**src/rtl/stack_pointer_unit.sv**
```systemverilog
// stack_pointer_unit: bounded, downward-growing stack pointer with a shadow
// pointer for interrupt entry/exit, push/pop by STEP, full/empty status and
// sticky overflow/underflow/write-range fault flags.
// Optional build macro STACK_POINTER_UNIT_HWM_EN adds a highWater output that
// tracks the deepest (lowest) pointer value reached.
module stack_pointer_unit #(
    parameter int unsigned      WIDTH       = 16,
    parameter logic [WIDTH-1:0] STEP        = WIDTH'(1),
    parameter logic [WIDTH-1:0] LIMIT_LO    = WIDTH'(16'h0100),
    parameter logic [WIDTH-1:0] LIMIT_HI    = WIDTH'(16'h01FF),
    parameter logic [WIDTH-1:0] RESET_VALUE = WIDTH'(16'h01FF)
) (
    input  logic             clock,
    input  logic             reset,
    input  logic [WIDTH-1:0] writeData,
    input  logic             write,
    input  logic             push,
    input  logic             pop,
    input  logic             swap,
    input  logic             clearFlags,
    output logic [WIDTH-1:0] Data,
    output logic             empty,
    output logic             full,
    output logic             overflow,
    output logic             underflow,
    output logic             writeFault
`ifdef STACK_POINTER_UNIT_HWM_EN
    ,
    output logic [WIDTH-1:0] highWater
`endif
);

    // The single operation that wins this cycle after priority resolution.
    typedef enum logic [2:0] {
        OP_IDLE,
        OP_WRITE,
        OP_SWAP,
        OP_PUSH,
        OP_POP
    } op_e;

    op_e            op;
    logic [WIDTH-1:0] data_q, data_d;
    logic [WIDTH-1:0] shadow_q, shadow_d;
    logic             overflow_q, underflow_q, write_fault_q;
    logic             overflow_set, underflow_set, write_fault_set;
    logic [WIDTH:0]   down;
    logic [WIDTH:0]   up;
    logic             push_ok, pop_ok, write_ok;

    // One extra bit catches the borrow/carry so the pointer can never wrap.
    assign down     = {1'b0, data_q} - {1'b0, STEP};
    assign up       = {1'b0, data_q} + {1'b0, STEP};
    assign push_ok  = !down[WIDTH] && (down[WIDTH-1:0] >= LIMIT_LO);
    assign pop_ok   = (up <= {1'b0, LIMIT_HI});
    assign write_ok = (writeData >= LIMIT_LO) && (writeData <= LIMIT_HI);

    // Priority: write > swap > push/pop; push and pop together cancel out.
    always_comb begin
        // NOTE: every variable assigned in always_comb gets a default first, so no latch is inferred.
        op = OP_IDLE;
        if (write)             op = OP_WRITE;
        else if (swap)         op = OP_SWAP;
        else if (push && !pop) op = OP_PUSH;
        else if (pop && !push) op = OP_POP;
    end

    // Next pointer/shadow values and fault events for the winning operation.
    always_comb begin
        data_d          = data_q;
        shadow_d        = shadow_q;
        overflow_set    = 1'b0;
        underflow_set   = 1'b0;
        write_fault_set = 1'b0;
        case (op)
            OP_WRITE: begin
                if (write_ok) data_d = writeData;
                else          write_fault_set = 1'b1;
            end
            OP_SWAP: begin
                data_d   = shadow_q;
                shadow_d = data_q;
            end
            OP_PUSH: begin
                if (push_ok) data_d = down[WIDTH-1:0];
                else         overflow_set = 1'b1;
            end
            OP_POP: begin
                if (pop_ok) data_d = up[WIDTH-1:0];
                else        underflow_set = 1'b1;
            end
            default: ;
        endcase
    end

    // Pointer, shadow and sticky flags; a fault in the clearing cycle still sets its flag.
    always_ff @(posedge clock or negedge reset) begin
        if (!reset) begin
            data_q        <= RESET_VALUE;
            shadow_q      <= RESET_VALUE;
            overflow_q    <= 1'b0;
            underflow_q   <= 1'b0;
            write_fault_q <= 1'b0;
        end else begin
            // NOTE: sequential state uses non-blocking assignments so all registers update from pre-edge values.
            data_q        <= data_d;
            shadow_q      <= shadow_d;
            overflow_q    <= (overflow_q & ~clearFlags) | overflow_set;
            underflow_q   <= (underflow_q & ~clearFlags) | underflow_set;
            write_fault_q <= (write_fault_q & ~clearFlags) | write_fault_set;
        end
    end

`ifdef STACK_POINTER_UNIT_HWM_EN
    logic [WIDTH-1:0] hwm_q;

    // Deepest pointer value seen; clearFlags restarts tracking from the new pointer.
    always_ff @(posedge clock or negedge reset) begin
        if (!reset) begin
            hwm_q <= RESET_VALUE;
        end else if (clearFlags) begin
            hwm_q <= data_d;
        end else if (data_d < hwm_q) begin
            hwm_q <= data_d;
        end
    end

    assign highWater = hwm_q;
`endif

    assign Data       = data_q;
    assign empty      = (data_q == LIMIT_HI);
    assign full       = !push_ok;
    assign overflow   = overflow_q;
    assign underflow  = underflow_q;
    assign writeFault = write_fault_q;

endmodule

```
**config.mk**
```make
export PLATFORM = asap7
export DESIGN_NAME = stack_pointer_unit
export DESIGN_NICKNAME = d
export VERILOG_FILES = /design/src/rtl/stack_pointer_unit.sv
export SDC_FILE = /design/constraint.sdc
export NUM_CORES = 1
export LEC_CHECK = 0
export BUFFER_PORTS_ARGS = -buffer_cell BUFx4_ASAP7_75t_R
export CAP_MARGIN = 20
export CORE_MARGIN = 1.5
export CORE_UTILIZATION = 45
export CORNER = BC
export CTS_BUF_LIST = BUFx4_ASAP7_75t_R BUFx8_ASAP7_75t_R
export DETAILED_ROUTE_END_ITERATION = 10
export PLACE_DENSITY = 0.73
export SKIP_LAST_GASP = 1
export SYNTH_ARGS = -nofsm -noshare
export SYNTH_HDL_FRONTEND = slang
export SYNTH_SLANG_ARGS = --single-unit
```
**constraint.sdc**
```tcl
# times in ps, capacitances in fF
create_clock -name clock -period 310 [get_ports clock]
set_input_delay 62 -clock clock [delete_from_list [all_inputs] [get_ports clock]]
set_output_delay 62 -clock clock [all_outputs]
set_load 2 [all_outputs]
```
==> metrics.yaml, run 1 <==
final_nets: 389
ys_warn_count: 1
numPortBuffers: 43
failed_checks: "setup timing"
place_hpwl_um: 642
p_leak_nw: 23.9
grt_pass1_vias: 2787
vias: 3047
tns_ps: -4.44
power_w: 0.000608
post-route-util_pct: 59.1
drc: 0
clk_latency_ps: 42
synth-main-ff-cell: "DFFASRHQNx1"
hold_viol: 0
finalCritPeriodShare_pct: 101
cts_tree: "done"
drive_gt1_share_pct: 37.7
antennaDiodeCount: 0
grt_start_max_net_pins: 36
drv_slew: 0
yosysTopAreaCellShare_pct: 36.4
wl_per_cell_um: 2.00
worst_slew_pin_slew_ps: 84.5
drt-initial-drc-count: 96
fin_skew_ps: 3.24
ios: 44
die_x_um: 12.0
fp.coreArea_um2: 77.4
rows: 32
wl_m4_um: 108
rsz0062_at_grt: "true"
place_ws_ps: 24.6
fmax_mhz: 3180
synth_cell_types: 29
yosys-top-cells-area: "DFFASRHQNx1 (36%), OA21x2 (7.8%), AO21x1 (5.0%), INVx1 (4.9%), XNOR2x2 (4.8%)"
start_util_pct: 47.0
setup_slack_ps: -4.44
cap_violations: 0
grt_pass1_wl_mm: 1.37
crit_path_start_kind: "flop"
ys_seq_area_share_pct: 36.4
fin_crit_ps: 314
yosysTopAreaCell: "DFFASRHQNx1"
setup_violations: 1
drtPass1Iterations: 4
path_class: "reg -> out"
synth-async-reset-ratio_pct: 100
avgSynthCellArea_um2: 0.131
holdWs_ps: 35.0
cts_hold_buf: 0
numCtsBuffers: 5
syn_inst: 278
m2_length_um: 311
numClockSinks: 35
ant_nets: 0
status: "finished, violations left"
htreeDepth: 2
globalplace.congestion: 0.566
netlist_area_um2: 36.4
dieArea_um2: 144
hold_class: "in -> async"
cp-end-kind: "output pin"
worstPathMaxFanout: 6
syn2layout_area_growth_pct: 25.6
grt_usage_pct: 7.16
gr-total-overflow: 0
ys_seq_elements: 35
cts.root.buffer_cell: "BUFx4"
arrival_ps: 252
relSlewSlack_pct: 73.6
p_per_area_mw_per_mm2: 13300
finalWirelength_um: 860
cts_buffer_depth: 2
cp.required_ps: 248
synth_most_common_cell: "INVx1"
synth_common_cells: "INVx1 (41), DFFASRHQNx1 (35), OA21x2 (28), AO21x1 (21), NAND2x1 (18)"
path_clk_slew_ps: 17
wl_m3_um: 407
chipHeight_um: 12.0
vdd_ir_drop_max_uv: 2870
via_per_inst: 7.09
## cells in the final DEF (no fill, tap or decap), types with 10 or more instances in the layout
cell	instances
AND3x1	13
AO21x1	21
BUFx3	24
BUFx4	47
DFFASRHQNx1	35
INVx1	41
NAND2x1	18
OA21x2	28
OAI21x1	10
TIEHIx1	35
XNOR2x2	11
## per-stage QoR
| step | instances | area, µm² |
|---|---|---|
| finish | 430 | 45.7 |
| global placement | 413 | 43.8 |
| detailed placement | 413 | 43.8 |
| floorplan | 312 | 37.9 |
| global route | 430 | 45.7 |
| CTS | 427 | 45.5 |
## layer usage
metal | part of all wire, % | vias to the layer above | GRT usage [%]
M1 | - | 1133 | -
M2 | 36 | 1625 | 16.5
M3 | 47 | 245 | 14.1
M4 | 13 | 44 | 2.08
M5 | 3.8 | 0 | 2.17
M6 | 0 | 0 | 0
M7 | 0 | - | 0
## sequential cells by signal, indices dropped and copies added (netlist names)
| register | cells |
|---|---|
| overflow | 1 |
| Data | 16 |
| shadow_q | 16 |
| writeFault | 1 |
| underflow | 1 |
## cell families after synthesis
kind of cell	count (synthesis)	share of synthesized area, %
and+or+nand+nor	78	20.1
other	1	0.120
DFF	35	36.4
AOI/OAI and AO/OA	88	27.8
xor gates and xnor gates	12	5.28
buffers and inverters	64	10.3
## report_power, final
part	switching (W)	leakage [nW]	total (W)	internal, W
registers	0.0000247	4.19	0.000215	0.000190
clock network	0.0000554	0.565	0.000110	0.0000541
logic	0.000133	19.1	0.000284	0.000151
total	0.000213	23.9	0.000608	0.000395
## worst max-delay path: stages (launching register included)
cell and delay, ps:
DFFASRHQNx1 46, AND4x2 36, AND5x2 32, XNOR2x2 23
AND3x1 21, AND4x1 21, OA21x2 18, BUFx6f 13
## path summary, 6_finish.rpt
kind | startpoint | endpoint | slack (ps) | cells after the start
worst max-delay path | Data[3] | full | -4 | 7
worst min-delay path | reset | shadow_q[12] | 35 | 1
worst max register to register | Data[4] | Data[15] | 8 | 8
worst min register to register | shadow_q[10] | shadow_q[10] | 48 | 2
max in group asynchronous | reset | Data[7] | 233 | 1
min in group clock | write | writeFault | 41 | 2
## what timing repair did
item / 4_1_cts / 5_1_grt
gates cloned: 0 / 0
setup buffers: 7 / 3
setup endpoints to repair: 1 / 1
pin swaps: 5 / 3
gates resized for setup: 5 / 0
## final cells by class
class,instances,area [µm²]
fill,396,31.7
multi-input combinational,178,19.6
sequential,35,13.3
timing repair buffer,70,6.97
tap,64,1.87
inverter,41,1.79
tie,35,1.53
clock buffer,6,0.685
clock inverter,1,0.0583
No activity file was read; power rests on OpenSTA's default activity.
==> run 2: changes to the inputs <==
- RECOVER_POWER: not set -> 25
==> metrics.yaml, run 2 (synthesis results as in run 1) <==
status: "finished, violations left"
failed_checks: "setup timing"
wl_per_cell_um: 2.00  # +0.12%
setup_violations: 1  # unchanged
vdd_ir_drop_max_uv: 2880  # +0.35%
antennaDiodeCount: 0  # unchanged
p_per_area_mw_per_mm2: 13300  # about the same
clk_latency_ps: 42  # about the same
cts.root.buffer_cell: "BUFx4"
worst_slew_pin_slew_ps: 135  # +50.6 ps
cp_slowest_stage_delay_ps: 46  # about the same
globalplace.congestion: 0.566  # unchanged
syn2layout_area_growth_pct: 25.5  # about the same
fin_skew_ps: 3.10  # -0.145 ps
wl_m3_um: 408  # +0.25%
grt_start_max_net_pins: 36  # unchanged
drive_gt1_share_pct: 37.7  # unchanged
hold_viol: 0  # unchanged
dieArea_um2: 144  # unchanged
wl_m4_um: 105  # -2.8%
worstPathMaxFanout: 6  # unchanged
grt_pass1_vias: 2787  # unchanged
place_hpwl_um: 642  # unchanged
rsz0062_at_grt: "true"
hold_class: "in -> reg"
vias: 3039  # -0.26%
fmax_mhz: 3180  # about the same
holdPathEnd: "writeFault"
m2_length_um: 315  # +1.3%
ios: 44  # unchanged
finalCritPeriodShare_pct: 101  # about the same
regToRegSetupSlack_ps: 9  # about the same
numPortBuffers: 43  # unchanged
arrival_ps: 252  # about the same
whs_path_depth: 2
rows: 32  # unchanged
final_common_cell: "BUFx4"
start_util_pct: 47.0  # unchanged
crit_path_start_kind: "flop"
cts_tree: "done"
finalWirelength_um: 861  # +0.12%
die_x_um: 12.0  # unchanged
cp.required_ps: 248  # about the same
register_area_um2: 13.3  # unchanged
drt-initial-drc-count: 90  # -6.3%
place_ws_ps: 24.6  # unchanged
r2r_start: "Data[4]"
p_leak_nw: 23.9  # -0.14%
relSlewSlack_pct: 57.8  # -16 points
cp-end-kind: "output pin"
ant_nets: 0  # unchanged
cp_slowest_cell: "DFFASRHQNx1"
drtPass1Iterations: 4  # unchanged
dp_cells: 413  # unchanged
final_cell_count_no_fill: 430  # unchanged
grt_usage_pct: 7.16  # unchanged
fp.coreArea_um2: 77.4  # unchanged
reg2reg_depth: 8  # unchanged
path_class: "reg -> out"
fillers: 397  # +0.25%
drc: 0  # unchanged
numClockSinks: 35  # unchanged
setup_slack_ps: -4.41  # +0.0275 ps
post-route-util_pct: 59.0  # about the same
cap_violations: 0  # unchanged
drv_slew: 0  # unchanged
cts_hold_buf: 0  # unchanged
tns_ps: -4.41  # +0.0275 ps
via_per_inst: 7.07  # -0.26%
chipHeight_um: 12.0  # unchanged
path_cells: "AND4x2 > AND5x2 > XNOR2x2 > AND3x1 > AND4x1 > OA21x2 > BUFx6f"
worstReg2RegEnd: "Data[15]"
min_from: "write"
final_nets: 389  # unchanged
multiInputGateArea_um2: 19.6  # unchanged
path_clk_slew_ps: 17  # about the same
grt_pass1_wl_mm: 1.37  # unchanged
htreeDepth: 2  # unchanged
numCtsBuffers: 5  # unchanged
holdWs_ps: 41.0  # +6.00 ps
final_cell_mix: "BUFx4 (46), INVx1 (41), DFFASRHQNx1 (35), TIEHIx1 (35), OA21x2 (28)"
gr-total-overflow: 0  # unchanged
fin_crit_ps: 314  # -0.0275 ps
cts_buffer_depth: 2  # unchanged
[run 2: cell count changes in the layout (fill, tap and decap cells not counted)]
cell	previous run	this run
BUFx4	47	46
BUFx2	0	1
[run 2: worst max-delay path by stage]
| stage | from | end | slack, ps | cells after the start |
|---|---|---|---|---|
| 6_report | Data[3] | full | -4 | 7 |
| 5_1_grt | Data[4] | full | -9 | 7 |
| 4_1_cts | Data[3] | full | -3 | 7 |
| 3_5_place_dp | Data[3] | Data[15] | 25 | 8 |
| 3_3_place_gp | Data[3] | Data[15] | 25 | 8 |
| 2_1_floorplan | Data[3] | full | 41 | 8 |
[run 2: area by class of cell]
| type | count | area share (%) |
|---|---|---|
| tie cells | 35 | 3.35 |
| repair buffers | 70 | 15.2 |
| well taps | 64 | 4.08 |
| multi-input cells | 178 | 42.8 |
| inverters | 41 | 3.92 |
| flip-flops and latches | 35 | 29.0 |
| clock inverters | 1 | 0.128 |
| clock buffers | 6 | 1.50 |
[run 2: layer usage]
layer / vias to the layer above / GRT usage, % / share of wire (%)
M6: 0 / 0 / 0
M5: 0 / 2.17 / 3.6
M2: 1631 / 16.5 / 37
M3: 238 / 14.1 / 47
M1: 1133 / - / -
M4: 37 / 2.08 / 12
M7: - / 0 / 0
[run 2: worst max-delay path, delay by kind of cell (launching register included)]
| kind | cells | cell delay [ps] |
|---|---|---|
| AOI/OAI and AO/OA | 1 | 18 |
| xor gates and xnor gates | 1 | 23 |
| buffers and inverters | 1 | 13 |
| DFF | 1 | 46 |
| and+or+nand+nor | 4 | 109 |
[run 2: report_power, final]
group / leakage, nW / switching, W / internal (W) / total (W)
Combinational: 19.1 / 0.000133 / 0.000151 / 0.000284
Clock: 0.565 / 0.0000553 / 0.0000541 / 0.000109
Sequential: 4.19 / 0.0000246 / 0.000190 / 0.000215
Total: 23.9 / 0.000213 / 0.000395 / 0.000608
[run 2: timing repair]
item	CTS	global route
setup buffers	7	3
resized for setup	5	0
pin swaps	5	3
setup endpoints to repair	1	1
[run 2: stage by stage]
| step | power (W) | cell area [µm²] |
|---|---|---|
| after CTS | 0.000604 | 45.5 |
| after floorplan | 0.000423 | 37.9 |
| after global routing | 0.000627 | 45.7 |
| after detailed placement | 0.000485 | 43.8 |
| after global placement | 0.000483 | 43.8 |
| final | 0.000608 | 45.7 |
==> run 3: changes to the inputs <==
- clock period: 310 -> 369 ps (I/O delays scaled with it)
==> metrics.yaml, run 3 (synthesis results as in run 1) <==
dieArea_um2: 144  # unchanged
p_per_area_mw_per_mm2: 11100  # -17%
grt_pass1_wl_mm: 1.36  # -0.73%
numPortBuffers: 43  # unchanged
reg2reg_depth: 8  # unchanged
post-route-util_pct: 56.8  # -2.2 points
grt_pass1_vias: 2652  # -4.8%
fin_crit_ps: 352
vdd_ir_drop_max_uv: 2220  # -23%
cts_tree: "done"
rows: 32  # unchanged
grt_usage_pct: 7.11  # -0.050 points
cts.root.buffer_cell: "BUFx4"
hold_viol: 0  # unchanged
final_cell_count_no_fill: 417  # -3.0%
fp.coreArea_um2: 77.4  # unchanged
fin_skew_ps: 3.31  # +0.210 ps
relSlewSlack_pct: 57.5  # -0.27 points
switching_share_pct: 36.9  # +1.9 points
fillers: 435  # +9.6%
final_common_cell: "BUFx4"
switchingPower_w: 0.000180  # -15%
numCtsBuffers: 5  # unchanged
grt_start_max_net_pins: 36  # unchanged
r2r_start: "Data[3]"
finalCritPeriodShare_pct: 95.5
fmax_mhz: 2840
wl_per_cell_um: 2.05  # +2.5%
hold_class: "reg -> reg"
path_clk_slew_ps: 17  # about the same
ant_nets: 0  # unchanged
final_nets: 375  # -3.6%
place_hpwl_um: 632  # -1.5%
internal-power_w: 0.000308  # -22%
dp_cells: 404  # -2.2%
min_from: "Data[13]"
p_leak_nw: 22.3  # -6.8%
chipHeight_um: 12.0  # unchanged
drt-initial-drc-count: 55  # -39%
seqPwrFrac_pct: 39.3  # +4.0 points
start_util_pct: 47.0  # unchanged
whs_path_depth: 1  # -1
worst_slew_pin_slew_ps: 136  # +0.851 ps
cp.required_ps: 295  # +47 ps
drtPass1Iterations: 4  # unchanged
clk_latency_ps: 42  # about the same
crit_path_start_kind: "flop"
gr-total-overflow: 0  # unchanged
pwr-share-clk_pct: 17.7  # -0.3 points
drv_slew: 0  # unchanged
globalplace.congestion: 0.550  # -3.0%
status: "finished clean"
cp-end-kind: "output pin"
antennaDiodeCount: 0  # unchanged
pwr-share-comb_pct: 43.0  # -3.7 points
setup_violations: 0  # -1
cts_buffer_depth: 2  # unchanged
worstPathMaxFanout: 9  # +3
numClockSinks: 35  # unchanged
cap_violations: 0  # unchanged
path_class: "reg -> out"
rsz0062_at_grt: "false"
drive_gt1_share_pct: 34.8  # -2.9 points
vias: 2979  # -2.0%
finalWirelength_um: 856  # -0.58%
htreeDepth: 2  # unchanged
tns_ps: 0  # +4.41 ps
final_cell_mix: "BUFx4 (47), INVx1 (41), DFFASRHQNx1 (35), TIEHIx1 (35), OA21x2 (28)"
syn2layout_area_growth_pct: 20.9
crit_start: "Data[10]"
via_per_inst: 7.14  # +1.1%
ios: 44  # unchanged
die_x_um: 12.0  # unchanged
arrival_ps: 279  # +26 ps
drc: 0  # unchanged
[run 3: worst max-delay path: stages, from the launching register on]
cell	delay, ps
DFFASRHQNx1	63
AND4x1	37
AND5x1	33
XNOR2x2	23
AND3x1	21
AND4x1	22
OA21x2	17
BUFx4	19
[run 3: power groups by stage]
| stage | combinational (W) | sequential, W | clock (W) |
|---|---|---|---|
| floorplan | 0.000177 | 0.000178 | 0 |
| global placement | 0.000201 | 0.000196 | 0 |
| detailed placement | 0.000202 | 0.000197 | 0 |
| CTS | 0.000202 | 0.000194 | 0.0000866 |
| global route | 0.000219 | 0.000194 | 0.0000905 |
| finish | 0.000210 | 0.000192 | 0.0000864 |
[run 3: final cells by class]
cell class                      instances  area [µm²]  area share (%)
Multi-Input combinational cell        178        19.4            44.0
Sequential cell                        35        13.3            30.1
Timing Repair Buffer                   56        5.50            12.5
Tap cell                               64        1.87            4.24
Inverter                               41        1.79            4.07
Tie cell                               35        1.53            3.48
Clock buffer                            5       0.510            1.16
Clock inverter                          3       0.175           0.397
[run 3: stage by stage]
step	power, W	hold WS (ps)	setup WS, ps	instance area, µm²
6_report	0.000488	44.8	16.6	44.0
3_3_place_gp	0.000397	43.8	44.2	42.9
5_1_grt	0.000504	46.4	9.57	44.0
4_1_cts	0.000482	44.5	5.18	43.6
3_5_place_dp	0.000398	43.8	42.9	42.9
2_1_floorplan	0.000355	41.2	87.8	37.9
[run 3: final timing paths]
| kind | endpoint | slack [ps] |
|---|---|---|
| hold / removal | Data[13] | 45 |
| setup / recovery | full | 17 |
| setup reg to reg | Data[15] | 54 |
| max in group asynchronous | shadow_q[4] | 258 |
| hold reg to reg | Data[13] | 45 |
| min in group asynchronous | shadow_q[9] | 56 |
[run 3: repair_timing]
item | 4_1_cts | 5_1_grt
setup endpoints to repair | 1 | 1
setup buffers | 0 | 5
gates cloned | 0 | 0
hold buffers | 0 | 0
resized for setup | 1 | 0
[run 3: routing by layer]
metal	track usage [%]	share of wire (%)	wire length, µm	vias to the layer above
M1	-	-	-	1106
M2	17.4	40	340	1653
M3	13.3	46	397	187
M4	1.92	10	88	33
M5	2.11	3.5	30	0
M6	0	0	0	0
M7	0	0	0	-
